==> src/rtl/blake2_pkg.sv <==
// Shared constants, packer state encoding and beat masking helper for the
// BLAKE2b message packer.
package blake2_pkg;

  localparam int BLK_BYTES     = 128;
  localparam int BEAT_BYTES    = 8;
  localparam int BEATS_PER_BLK = 16;
  localparam int T_W           = 128;

  typedef enum logic [1:0] {
    ST_FILL,
    ST_HOLD,
    ST_SEND
  } pack_state_t;

  // Keep the low 'bytes' bytes of a beat and zero the rest.
  function automatic logic [8*BEAT_BYTES-1:0] mask_beat(
    input logic [8*BEAT_BYTES-1:0] data,
    input logic [3:0]              bytes
  );
    logic [8*BEAT_BYTES-1:0] keep;
    keep = '0;
    for (int i = 0; i < BEAT_BYTES; i++) begin
      if (4'(i) < bytes) keep[8*i +: 8] = 8'hff;
    end
    return data & keep;
  endfunction

endpackage

==> src/rtl/blake2b_beat_skid.sv <==
// One-beat holding register: parks the beat that arrives while a full block
// waits to learn whether it is the final one.
module blake2b_beat_skid
  import blake2_pkg::*;
(
  input  logic                    clk,
  input  logic                    reset,
  input  logic                    load,
  input  logic                    take,
  input  logic [8*BEAT_BYTES-1:0] in_data,
  input  logic [3:0]              in_bytes,
  input  logic                    in_last,
  output logic                    full,
  output logic [8*BEAT_BYTES-1:0] data,
  output logic [3:0]              bytes,
  output logic                    last
);

  // NOTE: sequential state uses non-blocking assignments so every flop samples
  // pre-edge values regardless of statement order.
  always_ff @(posedge clk or posedge reset) begin
    if (reset) begin
      full  <= 1'b0;
      data  <= '0;
      bytes <= '0;
      last  <= 1'b0;
    end else if (load) begin
      full  <= 1'b1;
      data  <= in_data;
      bytes <= in_bytes;
      last  <= in_last;
    end else if (take) begin
      full  <= 1'b0;
    end
  end

endmodule

==> src/rtl/blake2b_msg_packer.sv <==
// Packs 8-byte message beats into 128-byte BLAKE2b compression blocks with a
// running byte counter and final-block flag.
module blake2b_msg_packer
  import blake2_pkg::*;
(
  input  logic                    clk,
  input  logic                    reset,
  input  logic                    s_valid_i,
  output logic                    s_ready_o,
  input  logic [8*BEAT_BYTES-1:0] s_data_i,
  input  logic [3:0]              s_bytes_i,
  input  logic                    s_last_i,
  output logic                    blk_valid_o,
  input  logic                    blk_ready_i,
  output logic [8*BLK_BYTES-1:0]  blk_data_o,
  output logic [T_W-1:0]          blk_t_o,
  output logic                    blk_last_o
);

  pack_state_t             state_q, state_d;
  logic                    ready_en_q;
  logic [3:0]              idx_q;
  logic [8*BLK_BYTES-1:0]  data_q;
  logic [T_W-1:0]          t_q;
  logic                    last_q;

  logic                    accept, blk_fire, empty_last;
  logic [8*BEAT_BYTES-1:0] beat_masked;
  logic                    skid_load, skid_take, skid_full, skid_last;
  logic [8*BEAT_BYTES-1:0] skid_data;
  logic [3:0]              skid_bytes;

  assign s_ready_o   = ready_en_q && (state_q != ST_SEND);
  assign blk_valid_o = (state_q == ST_SEND);
  assign blk_data_o  = data_q;
  assign blk_t_o     = t_q;
  assign blk_last_o  = last_q;

  assign accept      = s_valid_i && s_ready_o;
  assign blk_fire    = blk_valid_o && blk_ready_i;
  assign empty_last  = s_last_i && (s_bytes_i == 4'd0);
  assign beat_masked = mask_beat(s_data_i, s_bytes_i);

  blake2b_beat_skid u_skid (
    .clk      (clk),
    .reset    (reset),
    .load     (skid_load),
    .take     (skid_take),
    .in_data  (beat_masked),
    .in_bytes (s_bytes_i),
    .in_last  (s_last_i),
    .full     (skid_full),
    .data     (skid_data),
    .bytes    (skid_bytes),
    .last     (skid_last)
  );

  // NOTE: every always_comb output gets a default first so no path infers a latch.
  always_comb begin
    state_d   = state_q;
    skid_load = 1'b0;
    skid_take = 1'b0;
    case (state_q)
      ST_FILL: begin
        if (accept) begin
          if (s_last_i)                              state_d = ST_SEND;
          else if (idx_q == 4'(BEATS_PER_BLK - 1))  state_d = ST_HOLD;
        end
      end
      ST_HOLD: begin
        if (accept) begin
          state_d   = ST_SEND;
          skid_load = !empty_last;
        end
      end
      ST_SEND: begin
        if (blk_fire) begin
          skid_take = skid_full;
          // A held final beat completes the next block immediately.
          state_d   = (skid_full && skid_last) ? ST_SEND : ST_FILL;
        end
      end
      default: state_d = ST_FILL;
    endcase
  end

  always_ff @(posedge clk or posedge reset) begin
    if (reset) begin
      state_q    <= ST_FILL;
      ready_en_q <= 1'b0;
    end else begin
      state_q    <= state_d;
      ready_en_q <= 1'b1;
    end
  end

  // NOTE: the block buffer is reset because its contents are visible on the
  // block port and must read as zero after reset.
  always_ff @(posedge clk or posedge reset) begin
    if (reset) begin
      idx_q  <= '0;
      data_q <= '0;
      t_q    <= '0;
      last_q <= 1'b0;
    end else begin
      case (state_q)
        ST_FILL: begin
          if (accept) begin
            data_q[{idx_q, 6'd0} +: 64] <= beat_masked;
            t_q    <= t_q + {124'd0, s_bytes_i};
            idx_q  <= idx_q + 4'd1;
            last_q <= s_last_i;
          end
        end
        ST_HOLD: begin
          // The buffered block stays untouched; only its final flag is decided.
          if (accept) last_q <= empty_last;
        end
        ST_SEND: begin
          if (blk_fire) begin
            if (skid_take) begin
              data_q <= {{(8*(BLK_BYTES-BEAT_BYTES)){1'b0}}, skid_data};
              idx_q  <= 4'd1;
            end else begin
              data_q <= '0;
              idx_q  <= 4'd0;
            end
            t_q    <= (last_q ? '0 : t_q) + (skid_take ? {124'd0, skid_bytes} : '0);
            last_q <= skid_take && skid_last;
          end
        end
        default: ;
      endcase
    end
  end

endmodule
==> config.mk <==
export PLATFORM = asap7
export DESIGN_NAME = blake2b_msg_packer
export DESIGN_NICKNAME = d
export VERILOG_FILES = /design/src/rtl/blake2_pkg.sv /design/src/rtl/blake2b_beat_skid.sv /design/src/rtl/blake2b_msg_packer.sv
export SDC_FILE = /design/constraint.sdc
export NUM_CORES = 2
export LEC_CHECK = 0
export BUFFER_PORTS_ARGS = -buffer_cell BUFx4_ASAP7_75t_R
export CORE_AREA = 1 1 42.2 42.4
export CORNER = BC
export CTS_BUF_LIST = BUFx16f_ASAP7_75t_R
export DETAILED_ROUTE_END_ITERATION = 12
export DIE_AREA = 0 0 43.2 43.4
export GPL_TIMING_DRIVEN = 0
export HOLD_SLACK_MARGIN = 15.0
export PLACE_DENSITY = 0.79
export SLEW_MARGIN = 15
export SYNTH_ARGS = -nofsm -noshare
export SYNTH_HDL_FRONTEND = slang
export SYNTH_SLANG_ARGS = --single-unit
==> constraint.sdc <==
# times in ps, capacitances in fF
create_clock -name clk -period 2520 [get_ports clk]
set_clock_uncertainty 5 [all_clocks]
set_input_delay 126 -clock clk [delete_from_list [all_inputs] [get_ports clk]]
set_output_delay 126 -clock clk [all_outputs]
set_load 1 [all_outputs]
==> reports/qor.yml <==
synth_top_area_share_pct: 53.2
wl_m3_um: 16800
slew_headroom_pct: 59.0
cts-root-buf: "BUFx16f"
max_freq_mhz: 1760
critical_path.most_common_cell: "BUFx2"
drive_gt1_share_pct: 29.4
path_class: "flop to output port"
ctsResizeCount: 0
synth-seq-cells: 1230
drt_iter0_drc: 3581
fin_tns_setup_ps: 0
routed_wl_um: 37400
crit_chain: "BUFx3 > INVx1 > NAND2x1 > BUFx2 > BUFx2 > BUFx2 > BUFx2 > AND2x2 > BUFx4"
syn_to_final_growth_pct: 25.6
m2_length_um: 8920
critPathSlowestCell: "BUFx2"
dieArea_sq_um: 1870
cts_buffer_depth: 3
crit_fanout: 10
yosysMostFrequentCell: "INVx1"
h-tree-depth: 2
irDropWorstVdd_mv: 0.891
finish.utilization_pct: 64.7
critPathRequiredTime_ps: 2389
avgSynthCellArea_sq_um: 0.148
drc: 0
slew_viol_final: 0
ant_nets: 0
initial_core_util_pct: 51.5
wl_per_cell_um: 4.20
reg2reg_from: "state_q[1]"
track_usage_pct: 22.8
cp-start-kind: "flop"
rsz0062_at_grt: "false"
cts_tree: "done"
io_buffers: 1225
synthCells: 5938
reg2reg_depth: 12
gp_congestion: 0.759
clk_pin_slew_ps: 17
crit_arrival_ps: 438
reg2reg_slack_ps: 2047
core_sq_um: 1700
setup_violations: 0
yosys.area.top_type: "DFFASRHQNx1"
cts.sinks: 1230
clock_latency_ps: 82
place_area_sq_um: 1070
period_needed_ps: 569
fin_crit_sh_pct: 22.6
yosysWarnings: 1
die_w_um: 43.2
hold_buffers: 0
min_from: "blk_data_o[114]"
syn_area_sq_um: 876
pre_cts_slack_ps: 2046
synth_flop_cell: "DFFASRHQNx1"
hold_end: "blk_data_o[114]"
synth_seq_area_share_pct: 53.2
total_power_uw: 2190
cts_inserted_buffers: 61
io_pins: 1228
async_flop_share_pct: 100
synth_area_leaders: "DFFASRHQNx1 53%, AO32x1 11%, INVx1 6.3%"
grt_pass1_vias: 66100
status: "finished, final reports clean"
drt_first_pass_iters: 5
critPathCaptureType: "output port"
vias: 82400
hp-class: "flop to flop"
grt_pass1_wl_um: 49300
die_h_um: 43.4
num_rows: 153
grt_start_max_net_pins: 54
diodes: 0
drv_cap: 0
synthDistinctLibCells: 44
tightest_slew_ps: 131
grt-ovfl-total: 0
pwr_density_cell_nw_per_um2: 1990
nets: 8559
worstReg2RegEnd: "blk_t_o[38]"
dp_hpwl_um: 29200
slowest_delay_ps: 45
leakage_uw: 0.548
postLayoutCellArea_sq_um: 1100
finalWorstSetupSlack_ps: 1951
nFillCells: 8662
via_per_inst: 9.24
wl_m4_um: 8260
whs_path_depth: 1
hold_viol: 0
postCtsSetupRepairBufs: 0
netlist_top_cells_count: "1256 x INVx1, 1230 x DFFASRHQNx1, 811 x AO32x1, 574 x BUFx2, 264 x OR3x1"
==> cells by family after synthesis <==
family                     count (synthesis)  synth area share (%)
AOI/OAI and AO/OA                       1679                  22.6
xor gates and xnor gates                  25                 0.458
adders and majority gates                  7                 0.122
buffers and inverters                   1851                  11.3
DFF                                     1230                  53.2
other                                      1               0.00499
and+or+nand+nor                         1145                  12.3
==> registers in the layout, indices dropped and copies added, names as in the netlist <==
name and count:
u_skid.data 64, ready_en_q 1, u_skid.full 1, blk_data_o 1024, blk_last_o 1, blk_t_o 128, idx_q 4, u_skid.bytes 4
state_q 2, u_skid.last 1
==> critical path: cells and delay by family (launching register included) <==
kind,cells,cell delay [ps]
flops,1,40
buf+inv,7,247
simple gates,2,63
==> cell type report <==
| cell class | instances | area, sq um | share of cell area [%] |
|---|---|---|---|
| Buffer | 595 | 44.0 | 4.00 |
| Timing Repair Buffer | 1253 | 134 | 12.2 |
| Multi-Input combinational cell | 2856 | 311 | 28.3 |
| Clock buffer | 61 | 19.6 | 1.78 |
| Inverter | 1256 | 55.0 | 5.00 |
| Tie cell | 1231 | 53.8 | 4.90 |
| Tap cell | 383 | 11.2 | 1.02 |
| Clock inverter | 49 | 5.25 | 0.477 |
| Sequential cell | 1230 | 466 | 42.4 |
==> power by group <==
group,internal [uW],switching (uW),leakage (uW)
clock network,235,275,0.0229
logic,410,523,0.399
registers,676,68.1,0.126
total,1320,866,0.548
==> stage by stage <==
stage               hold slack [ps]  cells
floorplan                      32.3   7168
global placement               33.6   8776
detailed placement             33.5   8804
CTS                            33.8   8914
global route                   34.5   8914
finish                         33.9   8914
==> worst max-delay path by stage <==
stage                           from         endpoint  slack, ps  cells after the start
after floorplan                reset    blk_data_o[0]          5                      1
after global placement         reset  blk_data_o[975]       -804                      2
after detailed placement  state_q[1]        s_ready_o       2046                      9
after CTS                 state_q[1]        s_ready_o       1961                      9
after global routing      state_q[1]        s_ready_o       1955                      9
final                     state_q[1]        s_ready_o       1951                      9
==> layout by cell type, fill, tap and decap left out, drive strengths merged, types with 6 or more instances in the layout <==
cell,instances
AND2,186
AND3,79
AND4,15
AO21,210
AO211,6
AO22,30
AO221,101
AO32,811
AOI21,37
AOI211,16
AOI22,9
BUF,1909
CKINVDC,6
DFFASRHQN,1230
INV,1299
NAND2,96
NAND3,6
NOR2,80
NOR3,10
OA21,161
OA211,44
OAI21,78
OAI22,163
OR2,111
OR3,265
OR4,202
OR5,90
TIEHI,1231
XNOR2,18
XOR2,7
==> layer usage <==
metal  track usage, %  up-vias  share of wire [%]
M7              0.354        -               0.18
M6               1.17       24               0.96
M5               10.3      235                8.0
M4               14.1     2124                 22
M3               43.4    11600                 45
M2               44.9    43600                 24
M1                  -    24700                  -
No activity file was read; power rests on OpenSTA's default activity.
